<file path="src/rtl/multicycle_ctrl_if.sv">
// Control bundle between the multi-cycle controller and the datapath.
//   instr, status        : datapath -> controller (fetched word, ALU flags {N,Z,C,V})
//   regRW .. illegal     : controller -> datapath (registered control outputs)
// master = controller side, slave = datapath side.
interface multicycle_ctrl_if;
    logic [31:0] instr;
    logic [3:0]  status;
    logic        regRW;
    logic        ALUsrc;
    logic [1:0]  immsrc;
    logic [4:0]  ALUop;
    logic        mRW;
    logic        wb;
    logic        pcsrc;
    logic        pc_en;
    logic        illegal;

    modport master (
        input  instr, status,
        output regRW, ALUsrc, immsrc, ALUop, mRW, wb, pcsrc, pc_en, illegal
    );
    modport slave (
        output instr, status,
        input  regRW, ALUsrc, immsrc, ALUop, mRW, wb, pcsrc, pc_en, illegal
    );
endinterface

</file>
<file path="src/rtl/multicycle_ctrl.sv">
// Multi-cycle control FSM (FETCH/DECODE/EXEC/MEM/WB/HALT) upstream of the datapath.
// Every control output is a register loaded with the decode of the state being
// entered, so outputs are stable for the whole state cycle.
// Ports:
//   clk   : clock, posedge
//   rst   : synchronous active-low reset
//   bus   : multicycle_ctrl_if.master (instr/status in, datapath controls out)
//   cyc_cnt, ret_cnt : performance counters, present only with CTRL_PERF_EN
// Parameters: HALT_ON_ILLEGAL (1 = park in HALT, 0 = retire as NOP),
//             CNT_W (counter width, only with CTRL_PERF_EN).
// Optional feature macro: CTRL_PERF_EN.
module multicycle_ctrl #(
    parameter bit HALT_ON_ILLEGAL = 1'b1
`ifdef CTRL_PERF_EN
    ,
    parameter int CNT_W = 32
`endif
) (
    input  logic              clk,
    input  logic              rst,
    multicycle_ctrl_if.master bus
`ifdef CTRL_PERF_EN
    ,
    output logic [CNT_W-1:0]  cyc_cnt,
    output logic [CNT_W-1:0]  ret_cnt
`endif
);
    typedef enum logic [2:0] {S_FETCH, S_DECODE, S_EXEC, S_MEM, S_WB, S_HALT} state_t;

    localparam logic [6:0] OP_R  = 7'b0110011;
    localparam logic [6:0] OP_I  = 7'b0010011;
    localparam logic [6:0] OP_LW = 7'b0000011;
    localparam logic [6:0] OP_SW = 7'b0100011;
    localparam logic [6:0] OP_BR = 7'b1100011;

    localparam logic [4:0] ALU_ADD = 5'd0, ALU_SUB = 5'd1, ALU_AND = 5'd2, ALU_OR  = 5'd3,
                           ALU_XOR = 5'd4, ALU_SLL = 5'd5, ALU_SRL = 5'd6, ALU_SLT = 5'd7;

    // Only BEQ/BNE are supported under BRANCH.
    function automatic logic is_illegal(input logic [31:0] w);
        case (w[6:0])
            OP_R, OP_I, OP_LW, OP_SW: is_illegal = 1'b0;
            OP_BR:                    is_illegal = (w[14:13] != 2'b00);
            default:                  is_illegal = 1'b1;
        endcase
    endfunction

    function automatic logic [4:0] alu_fn(input logic [2:0] f3, input logic sub);
        case (f3)
            3'b000:         alu_fn = sub ? ALU_SUB : ALU_ADD;
            3'b001:         alu_fn = ALU_SLL;
            3'b010, 3'b011: alu_fn = ALU_SLT;
            3'b100:         alu_fn = ALU_XOR;
            3'b101:         alu_fn = ALU_SRL;
            3'b110:         alu_fn = ALU_OR;
            default:        alu_fn = ALU_AND;
        endcase
    endfunction

    state_t      state, next_state;
    logic [31:0] ir, nir;
    logic [6:0]  op;
    logic        ill;
    logic        regrw_q, alusrc_q, mrw_q, wb_q, pcsrc_q, pcen_q, illegal_q;
    logic [1:0]  immsrc_q;
    logic [4:0]  aluop_q;
    logic        regrw_d, alusrc_d, mrw_d, wb_d, pcsrc_d, pcen_d, illegal_d;
    logic [1:0]  immsrc_d;
    logic [4:0]  aluop_d;

    // Fields of ir the controller never looks at.
    logic unused_bits;
    assign unused_bits = ^{ir[31], ir[29:15], ir[11:7], bus.status[3], bus.status[1:0]};

    always_comb begin
        // ir as it will look in the state being entered (loaded during FETCH).
        nir        = (state == S_FETCH) ? bus.instr : ir;
        op         = nir[6:0];
        ill        = is_illegal(nir);
        next_state = state;
        case (state)
            S_FETCH:  next_state = S_DECODE;
            S_DECODE: if (ill) next_state = HALT_ON_ILLEGAL ? S_HALT : S_FETCH;
                      else     next_state = S_EXEC;
            S_EXEC:   if (op == OP_BR)                     next_state = S_FETCH;
                      else if (op == OP_LW || op == OP_SW) next_state = S_MEM;
                      else                                 next_state = S_WB;
            S_MEM:    next_state = (op == OP_LW) ? S_WB : S_FETCH;
            S_WB:     next_state = S_FETCH;
            S_HALT:   next_state = S_HALT;
            default:  next_state = S_FETCH;
        endcase

        regrw_d   = 1'b0;
        alusrc_d  = 1'b1;
        immsrc_d  = 2'b00;
        aluop_d   = ALU_ADD;
        mrw_d     = 1'b1;
        wb_d      = 1'b0;
        pcsrc_d   = 1'b1;
        pcen_d    = 1'b0;
        illegal_d = illegal_q | (state == S_DECODE && ill);

        // ALU controls are held identical across EXEC, MEM and WB.
        if (next_state == S_EXEC || next_state == S_MEM || next_state == S_WB) begin
            case (op)
                OP_R:    aluop_d = alu_fn(nir[14:12], nir[30]);
                OP_I:    begin alusrc_d = 1'b0; aluop_d = alu_fn(nir[14:12], 1'b0); end
                OP_LW:   alusrc_d = 1'b0;
                OP_SW:   begin alusrc_d = 1'b0; immsrc_d = 2'b01; end
                OP_BR:   begin immsrc_d = 2'b10; aluop_d = ALU_SUB; end
                default: ;
            endcase
        end

        case (next_state)
            S_DECODE: if (ill && !HALT_ON_ILLEGAL) pcen_d = 1'b1;
            // Branch resolves in EXEC: taken when Z xor BNE; taken selects PC+imm.
            S_EXEC:   if (op == OP_BR) begin
                          pcen_d  = 1'b1;
                          pcsrc_d = ~(bus.status[2] ^ nir[12]);
                      end
            S_MEM:    if (op == OP_SW) begin mrw_d = 1'b0; pcen_d = 1'b1; end
            S_WB:     begin regrw_d = 1'b1; wb_d = (op == OP_LW); pcen_d = 1'b1; end
            default:  ;
        endcase
    end

    always_ff @(posedge clk) begin
        if (!rst) begin
            state     <= S_FETCH;
            ir        <= '0;
            regrw_q   <= 1'b0;
            alusrc_q  <= 1'b1;
            immsrc_q  <= 2'b00;
            aluop_q   <= ALU_ADD;
            mrw_q     <= 1'b1;
            wb_q      <= 1'b0;
            pcsrc_q   <= 1'b1;
            pcen_q    <= 1'b0;
            illegal_q <= 1'b0;
        end else begin
            state     <= next_state;
            ir        <= nir;
            regrw_q   <= regrw_d;
            alusrc_q  <= alusrc_d;
            immsrc_q  <= immsrc_d;
            aluop_q   <= aluop_d;
            mrw_q     <= mrw_d;
            wb_q      <= wb_d;
            pcsrc_q   <= pcsrc_d;
            pcen_q    <= pcen_d;
            illegal_q <= illegal_d;
        end
    end

    assign bus.regRW   = regrw_q;
    assign bus.ALUsrc  = alusrc_q;
    assign bus.immsrc  = immsrc_q;
    assign bus.ALUop   = aluop_q;
    assign bus.mRW     = mrw_q;
    assign bus.wb      = wb_q;
    assign bus.pcsrc   = pcsrc_q;
    assign bus.pc_en   = pcen_q;
    assign bus.illegal = illegal_q;

`ifdef CTRL_PERF_EN
    always_ff @(posedge clk) begin
        if (!rst) begin
            cyc_cnt <= '0;
            ret_cnt <= '0;
        end else begin
            if (state != S_HALT) cyc_cnt <= cyc_cnt + 1'b1;
            if (pcen_q)          ret_cnt <= ret_cnt + 1'b1;
        end
    end
`endif
endmodule

</file>
<file path="src/flat_wrapper.sv">
// flat-port wrapper written by rule: the top's interface ports become plain ports
module multicycle_ctrl_flat 
#(
    parameter bit HALT_ON_ILLEGAL = 1'b1

)
  (clk, rst, bus_instr, bus_status, bus_regRW, bus_ALUsrc, bus_immsrc, bus_ALUop, bus_mRW, bus_wb, bus_pcsrc, bus_pc_en, bus_illegal);
  multicycle_ctrl_if bus_i ();
  input  logic clk;
  input  logic rst;
  input wire logic [$bits(bus_i.instr)-1:0] bus_instr;
  input wire logic [$bits(bus_i.status)-1:0] bus_status;
  output wire logic [$bits(bus_i.regRW)-1:0] bus_regRW;
  output wire logic [$bits(bus_i.ALUsrc)-1:0] bus_ALUsrc;
  output wire logic [$bits(bus_i.immsrc)-1:0] bus_immsrc;
  output wire logic [$bits(bus_i.ALUop)-1:0] bus_ALUop;
  output wire logic [$bits(bus_i.mRW)-1:0] bus_mRW;
  output wire logic [$bits(bus_i.wb)-1:0] bus_wb;
  output wire logic [$bits(bus_i.pcsrc)-1:0] bus_pcsrc;
  output wire logic [$bits(bus_i.pc_en)-1:0] bus_pc_en;
  output wire logic [$bits(bus_i.illegal)-1:0] bus_illegal;
  assign bus_i.instr = bus_instr;
  assign bus_i.status = bus_status;
  assign bus_regRW = bus_i.regRW;
  assign bus_ALUsrc = bus_i.ALUsrc;
  assign bus_immsrc = bus_i.immsrc;
  assign bus_ALUop = bus_i.ALUop;
  assign bus_mRW = bus_i.mRW;
  assign bus_wb = bus_i.wb;
  assign bus_pcsrc = bus_i.pcsrc;
  assign bus_pc_en = bus_i.pc_en;
  assign bus_illegal = bus_i.illegal;
  multicycle_ctrl #(.HALT_ON_ILLEGAL(HALT_ON_ILLEGAL)) u_core (.clk(clk), .rst(rst), .bus(bus_i));
endmodule
</file>
<file path="config.mk">
export PLATFORM = asap7
export DESIGN_NAME = multicycle_ctrl_flat
export DESIGN_NICKNAME = d
export VERILOG_FILES = /design/src/rtl/multicycle_ctrl_if.sv /design/src/rtl/multicycle_ctrl.sv /design/src/flat_wrapper.sv
export SDC_FILE = /design/constraint.sdc
export NUM_CORES = 1
export LEC_CHECK = 0
export ABC_AREA = 1
export CAP_MARGIN = 25
export CORE_ASPECT_RATIO = 0.5
export CORE_MARGIN = 1
export CORE_UTILIZATION = 58
export CORNER = BC
export CTS_BUF_LIST = BUFx8_ASAP7_75t_R
export DETAILED_ROUTE_END_ITERATION = 6
export DONT_BUFFER_PORTS = 1
export PLACE_DENSITY_LB_ADDON = 0.05
export SLEW_MARGIN = 10
export SYNTH_ARGS = -nofsm -noshare
export SYNTH_HDL_FRONTEND = slang
export SYNTH_SLANG_ARGS = --single-unit
</file>
<file path="constraint.sdc">
# times in ps, capacitances in fF
create_clock -name clk -period 230 [get_ports clk]
set_clock_uncertainty 15 [all_clocks]
set_input_delay 46 -clock clk [delete_from_list [all_inputs] [get_ports clk]]
set_output_delay 46 -clock clk [all_outputs]
set_load 2 [all_outputs]
</file>
# After elaboration in Yosys (flattened, before gate mapping)
# Index checks and enable logic that the tools add are counted.
# classes
eq_ne	18
n_mux	18
bitwise_logic	3
n_reduce_logical	14
# op_table
operator	count
2-to-1 mux 31 bit	1
case mux 5 bit (6 select lines)	1
== test 3 x 2 -> 1 bit, second input constant	6
case mux 3 bit (6 select lines)	1
== test 3 bit, second input constant	5
case mux 3 bit (5 select lines)	1
case mux 5 bit (3 select lines)	1
== test 7 x 6 -> 1 bit, second input constant	2
2-to-1 mux 3 bit	4
== test 7 x 2 -> 1 bit, second input constant	1
== test 7 x 5 -> 1 bit, second input constant	1
== test 7 bit, second input constant	1
== test 3 x 1 -> 1 bit, second input constant	2
zero test 3 bit	2
2-to-1 mux 1 bit	6
AND reduction 2 bit	3
case mux 2 bit (2 select lines)	1
OR reduction 4 bit	1
logical OR 1 bit	3
case mux 1 bit (3 select lines)	1
AND reduction 3 bit	1
OR reduction 3 bit	1
case mux 1 bit (2 select lines)	1
nonzero test 2 bit	1
5 further kinds	5
# word_totals
ff_bits	48
inputBits	38
out_inout_bits	14

# Logic depth before layout (Yosys ltp)
# Gate-level depths: netlist of run 1.
# logic_depth
ltp_word	11
ltp_mapped	11
depth_no_buf	11

# Worst setup path before layout of run 1
# OpenSTA, ideal clock, no wires.
# synth_path
path_kind	register to register
from	reg u_core.state[0]
to	reg u_core.alusrc_q (netlist: u_core.bus.ALUsrc)
setup_ps	15.2
arrival_ps	217.9
setup_slack_ps	-18.1
stages_incl_launch_ff	11
n_path_buf	1
cell_sequence	DFFHQNx1 NAND3x2 BUFx12f NAND2x2 OAI21x1 NOR2x2 NAND3x1 AOI21x1 OAI21x1 INVx2 NAND2x2
# synth_via
elab_chain_cells	11
word_cells_on_any_way	28
cone_classes	12 x eq/ne; 8 x mux; 8 x reduce/logical
# synth_lines
item	line_no	text
from (decl)	multicycle_ctrl.sv:60	state_t state, next_state;
from (signal assigned)	multicycle_ctrl.sv:143	state <= next_state;
zero test 3 bit	multicycle_ctrl.sv:77, multicycle_ctrl.sv:81	
2-to-1 mux 31 bit	multicycle_ctrl.sv:77	nir = (state == S_FETCH) ? bus.instr : ir;
== test 7 x 6 -> 1 bit (tied with other cells)	multicycle_ctrl.sv:41	case (w[6:0])
OR reduction 4 bit / logical OR 1 bit (equally long branches)	multicycle_ctrl.sv:41, multicycle_ctrl.sv:86	
case mux 1 bit (2 select lines) / 2-to-1 mux 3 bit (equally long branches)	multicycle_ctrl.sv:41, multicycle_ctrl.sv:86	
2-to-1 mux 3 bit, on equally long branches	multicycle_ctrl.sv:83, multicycle_ctrl.sv:85	
case mux 3 bit (5 select lines)	multicycle_ctrl.sv:81	case (state)
== test 3 x 2 -> 1 bit	multicycle_ctrl.sv:105	if (next_state == S_EXEC || next_state == S_MEM || next_state == S_WB) begin
logical OR 1 bit (2 in series)	multicycle_ctrl.sv:105	
AND reduction 2 bit (no line)	-	
to (signal assigned)	multicycle_ctrl.sv:146	alusrc_q <= alusrc_d;
to (decl)	multicycle_ctrl.sv:64	logic regrw_q, alusrc_q, mrw_q, wb_q, pcsrc_q, pcen_q, illegal_q;
# Several ways; a longest one is shown, not always the timed one.
# A chain may end at the register's enable or synchronous reset.

# Worst setup path after layout of run 1
# layout_path
from	reg u_core.state[0]
to	reg u_core.aluop_q[0] (netlist: u_core.bus.ALUop[0])
# layout_via
elab_chain_cells	11
word_cells_on_any_way	38
cone_classes	18 x eq/ne; 11 x mux; 9 x reduce/logical
# layout_lines
item	line_no	text
zero test 3 bit	multicycle_ctrl.sv:77, multicycle_ctrl.sv:81	
2-to-1 mux 31 bit	multicycle_ctrl.sv:77	
== test 7 x 6 -> 1 bit (tied with other cells)	multicycle_ctrl.sv:41, multicycle_ctrl.sv:106	
OR reduction 4 bit / logical OR 1 bit (equally long branches)	multicycle_ctrl.sv:41, multicycle_ctrl.sv:86	
case mux 1 bit (2 select lines) / 2-to-1 mux 3 bit (equally long branches)	multicycle_ctrl.sv:41, multicycle_ctrl.sv:86	
2-to-1 mux 3 bit, on equally long branches	multicycle_ctrl.sv:83, multicycle_ctrl.sv:85	
case mux 3 bit (5 select lines)	multicycle_ctrl.sv:81	
== test 3 x 2 -> 1 bit	multicycle_ctrl.sv:105	
logical OR 1 bit (2 in series)	multicycle_ctrl.sv:105	
AND reduction 2 bit (no line)	-	
to (signal assigned)	multicycle_ctrl.sv:148	aluop_q <= aluop_d;
to (decl)	multicycle_ctrl.sv:66	logic [4:0] aluop_q;
# Several ways; a longest one is shown, not always the timed one.

==> results of run 1 <==
cells by family (layout without fill, tap and decap cells):
family          Yosys count  count (layout)
compound gates           35              35
other cells               1               2
flops                    26              26
simple gates             59              59
buf+inv                  47              97
worst max path at each step:
stage               slack (ps)                   to  depth (start not counted)
floorplan                  -15    u_core.bus.ALUsrc                         10
global placement           -12  u_core.bus.ALUop[1]                         10
detailed placement         -13  u_core.bus.ALUop[0]                         12
CTS                         -7      u_core.state[2]                         11
global route               -17      u_core.state[2]                         13
finish                     -10  u_core.bus.ALUop[0]                         13
flip-flops by register name (all words and copies together), names as in the netlist, 2 cells and up:
| register | count |
|---|---|
| u_core.state | 3 |
| u_core.bus.ALUop | 3 |
| u_core.bus.immsrc | 2 |
| u_core.ir | 11 |
per-layer routing:
layer	track usage, %	up-vias
M7	0	-
M6	0	0
M5	1.98	0
M4	3.21	19
M3	14.1	68
M2	13.9	714
M1	-	601
worst register-to-register path: cells and delay by family, from the launching register on:
| kind | cells | stage delay [ps] |
|---|---|---|
| compound gates | 5 | 58 |
| flops | 1 | 46 |
| simple gates | 4 | 48 |
| buf+inv | 4 | 65 |
layout by cell type, fill, tap and decap left out:
master	netlist	final
NAND2x2	6	6
OA21x2	3	3
AND2x2	9	9
NAND3x1	3	3
DFFHQNx1	26	23
BUFx2	3	8
NAND2x1	14	14
INVx2	2	4
DFFHQNx2	0	3
BUFx3	0	38
INVx3	1	1
OAI21x1	21	21
AO21x1	5	5
BUFx6f	0	4
OR4x1	1	1
BUFx8	0	4
AND3x1	4	4
NOR2x2	2	3
NOR2x1	18	17
NAND3x2	1	1
AOI211x1	1	1
NOR3x1	1	1
AOI21x1	5	5
TIELOx1	1	2
INVx1	40	38
where the power goes:
part | switching, mW | internal [mW]
Combinational | 0.0789 | 0.0718
Clock | 0.0544 | 0.0789
Sequential | 0.00491 | 0.185
final cells by class:
| type | instances | area [um2] |
|---|---|---|
| multi-input combinational | 94 | 10.1 |
| sequential | 26 | 7.63 |
| fill | 178 | 7.57 |
| timing repair buffer | 50 | 4.49 |
| inverter | 43 | 1.97 |
| tap | 30 | 0.875 |
| clock buffer | 4 | 0.700 |
| tie | 2 | 0.0875 |
repair_timing:
| item | CTS | global route |
|---|---|---|
| gates resized for setup | 3 | 1 |
| setup buffers | 4 | 6 |
| pin swaps | 6 | 12 |
| hold endpoints to repair | 10 | 3 |
| endpoints found under the setup margin | 14 | 15 |
metrics by stage:
step                cell area [um2]  setup WS [ps]  hold WS (ps)  power, mW
global route                   25.9          -16.6         -6.73      0.487
detailed placement             23.5          -12.8          32.4      0.327
global placement               23.5          -12.2          32.0      0.326
finish                         25.9          -9.73         -4.33      0.473
CTS                            25.3          -7.44         -5.43      0.466
floorplan                      20.3          -14.8          28.6      0.296
==> metrics, run 1 <==
outcome=finished with violations; failing checks=negative hold slack, negative setup slack; DR top layer=M5; min Tclk post-route=approximately 240 ps; pin count of the biggest net entering global routing=15; Leakage=~17 nW; startpoint types=flip-flop; Yosys top cell by area=DFFHQNx1; Hold Buf Count CTS=8; Tcrit/Tclk final=104%; Final #Nets=~260; crit path DAT=253 ps; Seq/Total Area, Yosys=a little under two fifths; chip width=10.3 um; critical path cell sequence=BUFx6f > NAND2x2 > BUFx3 > OAI21x1 > OAI21x1 > INVx2 > NOR2x2 > NAND2x1 > OAI21x1 > NAND2x1 > OAI21x1 > BUFx3 > AOI21x1; GPL Wtd Cong=roughly 0.49; Max-cap violations=0; PortBufs=0; CTS buffer count=3; area share of the largest cell type after synthesis=roughly 38%; Clock Latency Late Sink=~36 ps; reg-to-reg endpoint=u_core.bus.ALUop[0]; CP endpoint kind=flip-flop; post-synthesis xor/xnor area fraction=0%; Buf/Inv on CP=4; relative slew slack=84.0%; post-synthesis average cell area=about 0.12 um2; final hold slack=-4.33 ps; Worst path slowest cell=DFFHQNx2; Clk pin slew, worst setup/hold paths=around 16 ps; Total GRT Usage=6.82%; worst r2r src=u_core.state[0]; worst hold path endpoint=u_core.bus.illegal; wire length on M2=129 um; Root Buffer=BUFx8; largest family of logic cells by synthesized area=simple AND/OR/NAND/NOR gates; area grow syn2layout=28.6%; Register-to-Register Path Depth=13; vias per cell=5.63; first-pass GRT wire length=between 500 and 600 um; Final HPWL DP=between 200 and 300 um; first-pass detailed-route iteration total=4; RSZ-0062 raised after global routing=true; Top Ports=between 50 and 60; # setup viols final=14; synthesized area=20.1 um2; Die Y=just over 6 um; Synth async-reset ratio=0%; H-tree depth=1; Starting Density=about three fifths; CP top delay family=buffers and inverters; core area=33.5 um2; number of remaining DRC errors=0; max-slew violations=0; synth top area cells=DFFHQNx1, OAI21x1, INVx1; Final Util=around 77%; simple logic cell fraction of the synthesized area=just over 30%; Fin Setup TNS=-80.5 ps; PD cells=18,300 nW/um2; critical path class=reg -> reg; Routed WL=323 um; Fin. Hold Viols=2; max incr delay on CP=46 ps; full die area=around 64 um2; TritonCTS clock tree=done; number of global-route vias before repair=1,318; via count=approximately 1,400; Cells after Synth=between 150 and 200; DR WL M3=151 um; Required @ worst endpoint=roughly 240 ps; Hold/Removal Path Class=in -> reg; DR WL M4=about 28 um; Starting DRT DRC Count=12; Placed Instances=227; PnR worst setup slack=-9.73 ps; floorplan row count=15; total gr overflow=0; post-synthesis compound-gate area fraction=about a fifth; Yosys cell types=22; Final Non-Filler Cells=about 250; synth warn=1; prevailing post-synth register cell=DFFHQNx1; hold path start=rst; Max Root-Sink Buffers=2; per-cell routed wire length=~1.3 um; clock sink total=26; Reg2Reg Setup Slack=-10 ps; proportion of layout cells with a drive suffix above 1=between 30% and 40%; worst slew pin tran=51.1 ps; cell with the most instances after synthesis=INVx1; Worst Hold Path Cells=1; post-route ant nets=0; Max IR drop VDD=around 0.0043 V; adder-cell share of the synthesized area=0%; crit-path max FO=7; crit path from=u_core.state[0]; Ant. Diodes=0; most frequent CP cell=OAI21x1; Commonest cells post-synth=INVx1, DFFHQNx1, OAI21x1; Yosys reg bits=26; fmax=~4200 MHz
(Power assumes the default switching activity.)
==> run 2, diff against run 1 <==
--- a/config.mk
+++ b/config.mk
@@ -7,15 +7,19 @@
 export LEC_CHECK = 0
 export ABC_AREA = 1
 export CAP_MARGIN = 25
+export CELL_PAD_IN_SITES_DETAIL_PLACEMENT = 1
+export CELL_PAD_IN_SITES_GLOBAL_PLACEMENT = 2
 export CORE_ASPECT_RATIO = 0.5
 export CORE_MARGIN = 1
-export CORE_UTILIZATION = 58
+export CORE_UTILIZATION = 35
 export CORNER = BC
 export CTS_BUF_LIST = BUFx8_ASAP7_75t_R
 export DETAILED_ROUTE_END_ITERATION = 6
 export DONT_BUFFER_PORTS = 1
+export GPL_TIMING_DRIVEN = 0
 export PLACE_DENSITY_LB_ADDON = 0.05
 export SLEW_MARGIN = 10
 export SYNTH_ARGS = -nofsm -noshare
 export SYNTH_HDL_FRONTEND = slang
 export SYNTH_SLANG_ARGS = --single-unit
+export TNS_END_PERCENT = 100
==> metrics, run 2 (synthesis gave the netlist of run 1 again) <==
startpoint types=flip-flop (unchanged); Fin Setup TNS=-66.2 ps (was -80.5 ps); full die area=93.7 um2 (was 63.7 um2); TritonCTS clock tree=done (unchanged); first-pass GRT wire length=598 um (was 534 um); GPL Wtd Cong=0.488 (was 0.495); Switch Pwr=0.138 mW (about the same); clock network fraction of design power=29.5% (was 28.1%); Fin. Hold Viols=0 (was 2); via count=1,272 (was 1,402); Final HPWL DP=270 um (was 256 um); Clock Latency Late Sink=35 ps (was 36 ps); switch share=30.4% (was 29.2%); worst r2r src=u_core.state[0] (unchanged); Register-to-Register Path Depth=10 (was 13); total gr overflow=0 (unchanged); Hold/Removal Path Class=in -> reg (unchanged); PortBufs=0 (unchanged); commonest non-fill, non-tap cell in the layout=INVx1; Root Buffer=BUFx8 (unchanged); post-route ant nets=0 (unchanged); first-pass detailed-route iteration total=3 (was 4); CTS buffer count=3 (unchanged); number of remaining DRC errors=0 (unchanged); Max IR drop VDD=0.00717 V (was 0.00431 V); pin count of the biggest net entering global routing=15 (unchanged); floorplan row count=19 (was 15); core area=54.9 um2 (was 33.5 um2); fill count=369 (was 178); Leakage=15.4 nW (was 17.3 nW); chip width=12.7 um (was 10.3 um); RSZ-0062 raised after global routing=true (unchanged); Most flops, register=u_core.ir (unchanged); max reg flops=11 (unchanged); Final Util=44.5% (was 77.4%); fmax=4180 MHz (was 4170 MHz); clock sink total=26 (unchanged); Ant. Diodes=0 (unchanged); Critical path destination=u_core.bus.immsrc[1] (was u_core.bus.ALUop[0]); Required @ worst endpoint=249 ps (was 243 ps); # setup viols final=11 (was 14); power share of the combinational group=28.6% (was 31.8%); Reg2Reg Setup Slack=-9 ps (was -10 ps); relative slew slack=83.0% (was 84.0%); min Tclk post-route=239 ps (was 240 ps); Seq pwr share=41.9% (was 40.0%); area grow syn2layout=21.1% (was 28.6%); failing checks=negative setup slack (was negative hold slack, negative setup slack); CP endpoint kind=flip-flop (unchanged); Die Y=7.36 um (was 6.17 um); max-slew violations=0 (unchanged); outcome=finished with violations (unchanged); Starting Density=36.7% (was 60.2%); Top Ports=52 (unchanged); Pint=0.316 mW (was 0.335 mW); Clk pin slew, worst setup/hold paths=14 ps (was 16 ps); worst slew pin tran=54.5 ps (was 51.1 ps); Starting DRT DRC Count=16 (was 12); reg-to-reg endpoint=u_core.bus.immsrc[1] (was u_core.bus.ALUop[0]); per-cell routed wire length=1.53 um (was 1.30 um); Max-cap violations=0 (unchanged); Tcrit/Tclk final=104% (about the same); Routed WL=357 um (was 323 um); proportion of layout cells with a drive suffix above 1=33.3% (was 38.4%); critical path class=reg -> reg (unchanged); crit-path max FO=8 (was 7); Max Root-Sink Buffers=2 (unchanged); crit path from=u_core.state[0] (unchanged); vias per cell=5.46 (was 5.63); PD cells=18,600 nW/um2 (was 18,300 nW/um2); H-tree depth=1 (unchanged); PnR worst setup slack=-9.41 ps (was -9.73 ps); most frequent cells in the layout=INVx1, DFFHQNx1, OAI21x1 (was INVx1, BUFx3, DFFHQNx1); Final #Nets=234 (was 258); number of global-route vias before repair=1,300 (was 1,318); Total GRT Usage=5.13% (was 6.82%); crit path DAT=259 ps (was 253 ps)
[run 2: cell types whose count changed in the layout (fill, tap and decap cells not counted), sizes merged]
| cell | previous run | this run |
|---|---|---|
| BUF | 54 | 30 |
[run 2: layout make-up]
class / instances / area (um2) / area share (%)
Tie cell: 2 / 0.0875 / 0.359
Buffer: 4 / 0.481 / 1.97
Tap cell: 38 / 1.11 / 4.54
Inverter: 43 / 2.00 / 8.19
Multi-Input combinational cell: 94 / 10.4 / 42.6
Sequential cell: 26 / 7.63 / 31.3
Timing Repair Buffer: 22 / 2.00 / 8.19
Clock buffer: 4 / 0.700 / 2.87
[run 2: power groups by stage]
stage	Sequential (mW)	Clock (mW)	Combinational, mW
after CTS	0.190	0.136	0.130
after floorplan	0.196	0	0.0999
after detailed placement	0.197	0	0.109
after global routing	0.190	0.141	0.137
after global placement	0.197	0	0.109
final	0.190	0.134	0.130
[run 2: layer usage]
metal | wire length, um | part of all wire, % | GRT usage, % | up-vias
M6 | 0 | 0 | 0 | 0
M7 | 0 | 0 | 0 | -
M1 | - | - | - | 552
M5 | 8 | 2.2 | 0.865 | 0
M4 | 26 | 7.3 | 2.62 | 15
M3 | 154 | 43 | 9.79 | 49
M2 | 167 | 47 | 11.6 | 656
[run 2: worst min path at each step]
| stage | start | end | slack (ps) | cells after the start |
|---|---|---|---|---|
| after floorplan | u_core.ir[3] | u_core.ir[3] | 29 | 3 |
| after global placement | u_core.ir[3] | u_core.ir[3] | 30 | 3 |
| after detailed placement | u_core.ir[3] | u_core.ir[3] | 30 | 3 |
| after CTS | bus_instr[3] | u_core.ir[3] | 0.02 | 2 |
| after global routing | bus_status[2] | u_core.bus.pcsrc | 0.02 | 3 |
| final | bus_status[2] | u_core.bus.pcsrc | 0.03 | 3 |
[run 2: worst max-delay path, stage by stage (launching register included)]
cell and delay [ps]:
DFFHQNx2 52, NAND3x2 34, OAI21x1 17, NAND2x2 14, NOR2x2 17, BUFx6f 18, NAND3x2 10, AOI21x1 11
OAI21x1 19, BUFx6f 19, NOR2x1 7
[run 2: timing repair]
item	CTS	global route
pin swaps	20	4
setup buffers	18	1
hold buffers	2	1
gates resized for setup	5	1
endpoints found under the setup margin	13	15
hold endpoints to repair	2	1
[run 2: metrics by stage]
stage	instance area, um2	hold WS (ps)	power, mW	instances	setup WS [ps]
2_1_floorplan	20.3	28.6	0.296	169	-14.8
6_report	24.4	0.0269	0.455	233	-9.41
3_3_place_gp	21.4	29.6	0.305	207	-35.6
5_1_grt	24.4	0.0208	0.468	233	-19.5
4_1_cts	24.2	0.0217	0.457	231	-8.36
3_5_place_dp	21.4	30.2	0.306	207	-33.5
==> run 3, diff against run 2 <==
--- a/config.mk
+++ b/config.mk
@@ -5,7 +5,6 @@
 export SDC_FILE = /design/constraint.sdc
 export NUM_CORES = 1
 export LEC_CHECK = 0
-export ABC_AREA = 1
 export CAP_MARGIN = 25
 export CELL_PAD_IN_SITES_DETAIL_PLACEMENT = 1
 export CELL_PAD_IN_SITES_GLOBAL_PLACEMENT = 2
==> metrics, run 3 <==
DR WL M3=149 um (was 154 um); proportion of layout cells with a drive suffix above 1=37.9% (was 33.3%); crit path from=u_core.state[1] (was u_core.state[0]); total gr overflow=0 (unchanged); Reg2Reg Setup Slack=0.3 ps (was -9 ps); Most flops, register=u_core.ir (unchanged); crit-path max FO=7 (was 8); Clock Latency Late Sink=36 ps (was 35 ps); Hold/Removal Path Class=in -> reg (unchanged); Tcrit/Tclk final=99.9% (was 104%); reg-to-reg endpoint=u_core.bus.ALUop[2] (was u_core.bus.immsrc[1]); Max Root-Sink Buffers=2 (unchanged); Multi-input gate area=9.78 um2 (was 10.4 um2); Cells after Synth=155 (was 168); Required @ worst endpoint=243 ps (was 249 ps); crit path DAT=243 ps (was 259 ps); Buf/Inv on CP=2 (unchanged); clock sink total=26 (unchanged); Root Buffer=BUFx8 (unchanged); CP endpoint kind=flip-flop (unchanged); pin count of the biggest net entering global routing=15 (unchanged); max incr delay on CP=39 ps (was 52 ps); Hold Buf Count CTS=0 (was 2); critical path class=reg -> reg (unchanged); first-pass detailed-route iteration total=2 (was 3); max-slew violations=0 (unchanged); PortBufs=0 (unchanged); Routed WL=397 um (was 357 um); Fin Setup TNS=0 ps (was -66.2 ps); Leakage=14.4 nW (was 15.4 nW); min Tclk post-route=230 ps (was 239 ps); synthesized area=19.6 um2 (was 20.1 um2); startpoint types=flip-flop (unchanged); worst hold path endpoint=u_core.ir[3] (was u_core.bus.pcsrc); fill count=341 (was 369); Starting DRT DRC Count=16 (unchanged); Final #Nets=208 (was 234); Commonest cells post-synth=DFFHQNx1, INVx1, NAND2x1 (was INVx1, DFFHQNx1, OAI21x1); max reg flops=11 (unchanged); via count=1,320 (was 1,272); hold path start=bus_instr[3] (was bus_status[2]); power share of the combinational group=22.6% (was 28.6%); vias per cell=6.38 (was 5.46); # setup viols final=0 (was 11); commonest non-fill, non-tap cell in the layout=DFFHQNx1 (was INVx1); clock network fraction of design power=32.4% (was 29.5%); PD cells=18,600 nW/um2 (about the same); Starting Density=36.2% (was 36.7%); Top Ports=52 (unchanged); switch share=26.0% (was 30.4%); CP top delay family=simple AND/OR/NAND/NOR gates (unchanged); fmax=4350 MHz (was 4180 MHz); chip width=12.6 um (was 12.7 um); outcome=finished, final reports clean (was finished with violations); most frequent cells in the layout=DFFHQNx1, INVx1, NAND2x1 (was INVx1, DFFHQNx1, OAI21x1); GPL Wtd Cong=0.504 (was 0.488); Synth async-reset ratio=0% (unchanged); PnR worst setup slack=0.327 ps (was -9.41 ps); Worst Hold Path Cells=1 (was 3); register area=7.58 um2 (was 7.63 um2); core area=54.0 um2 (was 54.9 um2); Worst path slowest cell=DFFHQNx1 (was DFFHQNx2); Fin. Hold Viols=0 (unchanged); H-tree depth=1 (unchanged); Pint=0.307 mW (was 0.316 mW); Yosys top cell by area=DFFHQNx1 (unchanged); per-cell routed wire length=1.92 um (was 1.53 um); worst slew pin tran=34.1 ps (was 54.5 ps); Total GRT Usage=5.70% (was 5.13%); Post-Place Worst Slack=-10.9 ps (was -33.5 ps); Register-to-Register Path Depth=8 (was 10); DR WL M4=37 um (was 26 um); RSZ-0062 raised after global routing=true (unchanged); prevailing post-synth register cell=DFFHQNx1 (unchanged); synth top area cells=DFFHQNx1, NAND2x1, AND2x2 (was DFFHQNx1, OAI21x1, INVx1); Max-cap violations=0 (unchanged); area share of the largest cell type after synthesis=38.8% (was 37.7%); Die Y=7.29 um (was 7.36 um); Final HPWL DP=305 um (was 270 um); Max IR drop VDD=0.00564 V (was 0.00717 V); number of global-route vias before repair=1,283 (was 1,300); TritonCTS clock tree=done (unchanged); Seq pwr share=44.9% (was 41.9%); floorplan row count=19 (unchanged); full die area=91.6 um2 (was 93.7 um2); post-route ant nets=0 (unchanged); most frequent CP cell=BUFx6f; cell with the most instances after synthesis=DFFHQNx1 (was INVx1); Switch Pwr=0.108 mW (was 0.138 mW); area grow syn2layout=14.3% (was 21.1%); Seq/Total Area, Yosys=38.8% (was 37.7%); wire length on M2=196 um (was 167 um); worst r2r src=u_core.state[1] (was u_core.state[0]); Yosys reg bits=26 (unchanged); Yosys cell types=29 (was 22); critical path cell sequence=BUFx6f > AND3x2 > BUFx6f > OR4x1 > NAND2x1 > OA211x2 > OA31x2 > AND4x2 (was NAND3x2 > OAI21x1 > NAND2x2 > NOR2x2 > BUFx6f > NAND3x2 > AOI21x1 > OAI21x1 > BUFx6f > NOR2x1); post-synthesis average cell area=0.126 um2 (was 0.120 um2); final hold slack=2.92 ps (was 0.0269 ps); synth warn=1 (unchanged); number of remaining DRC errors=0 (unchanged); relative slew slack=89.3% (was 83.0%); Clk pin slew, worst setup/hold paths=15 ps (was 14 ps); Ant. Diodes=0 (unchanged); first-pass GRT wire length=646 um (was 598 um); CTS buffer count=3 (unchanged)
[run 3: worst register-to-register path, stage by stage (launching register included)]
cell      delay [ps]
DFFHQNx1          39
BUFx6f            17
AND3x2            18
BUFx6f            14
OR4x1             27
NAND2x1           11
OA211x2           23
OA31x2            29
AND4x2            28
[run 3: final cells by class]
class	count	share of cell area (%)
Tie cell	2	0.391
Inverter	23	4.50
Tap cell	38	4.96
Clock buffer	4	3.13
Timing Repair Buffer	9	4.04
Sequential cell	26	33.9
Multi-Input combinational cell	94	43.8
Buffer	11	5.28
[run 3: what timing repair did]
action                                  4_1_cts  5_1_grt
endpoints found under the setup margin        2        3
pin swaps                                     2        4
endpoints found under the hold margin         0        0
gates cloned                                  0        0
resized for setup                             1        2
setup buffers                                 8        1
[run 3: kinds of logic after synthesis]
| group | count (synthesis) | share of synthesized area [%] |
|---|---|---|
| AND/OR/NAND/NOR | 54 | 26.4 |
| other | 1 | 0.224 |
| flip-flops | 26 | 38.8 |
| AO/OA/AOI/OAI | 39 | 22.6 |
| XOR/XNOR | 1 | 0.820 |
| buffers and inverters | 34 | 11.2 |
[run 3: how the worst max path moves through the flow]
stage	depth (start not counted)	endpoint	slack (ps)
final	8	u_core.bus.ALUop[2]	0.3
after global routing	8	u_core.bus.ALUop[1]	-6
after CTS	8	u_core.bus.ALUop[1]	0.3
after detailed placement	8	u_core.bus.ALUop[1]	-11
after global placement	8	u_core.bus.ALUop[2]	-11
after floorplan	8	u_core.bus.ALUop[1]	2
[run 3: power groups by stage]
| stage | clock network (mW) | registers, mW | logic (mW) |
|---|---|---|---|
| 2_1_floorplan | 0 | 0.191 | 0.0754 |
| 6_report | 0.134 | 0.186 | 0.0939 |
| 3_3_place_gp | 0 | 0.192 | 0.0832 |
| 3_5_place_dp | 0 | 0.192 | 0.0833 |
| 4_1_cts | 0.138 | 0.187 | 0.0927 |
| 5_1_grt | 0.142 | 0.187 | 0.0990 |
[run 3: metrics by stage]
stage | utilization [%] | instance area, um2 | power, mW | instances
global placement | 38.3 | 20.7 | 0.275 | 194
global route | 41.4 | 22.4 | 0.428 | 207
finish | 41.4 | 22.4 | 0.415 | 207
detailed placement | 38.3 | 20.7 | 0.275 | 194
CTS | 41.2 | 22.2 | 0.417 | 206
floorplan | - | 19.6 | 0.267 | 156
[run 3: per-layer routing]
metal	GRT usage, %	part of all wire [%]
M6	0	0
M4	2.86	9.3
M5	1.46	3.5
M7	0	0
M2	14.3	49
M3	9.30	38
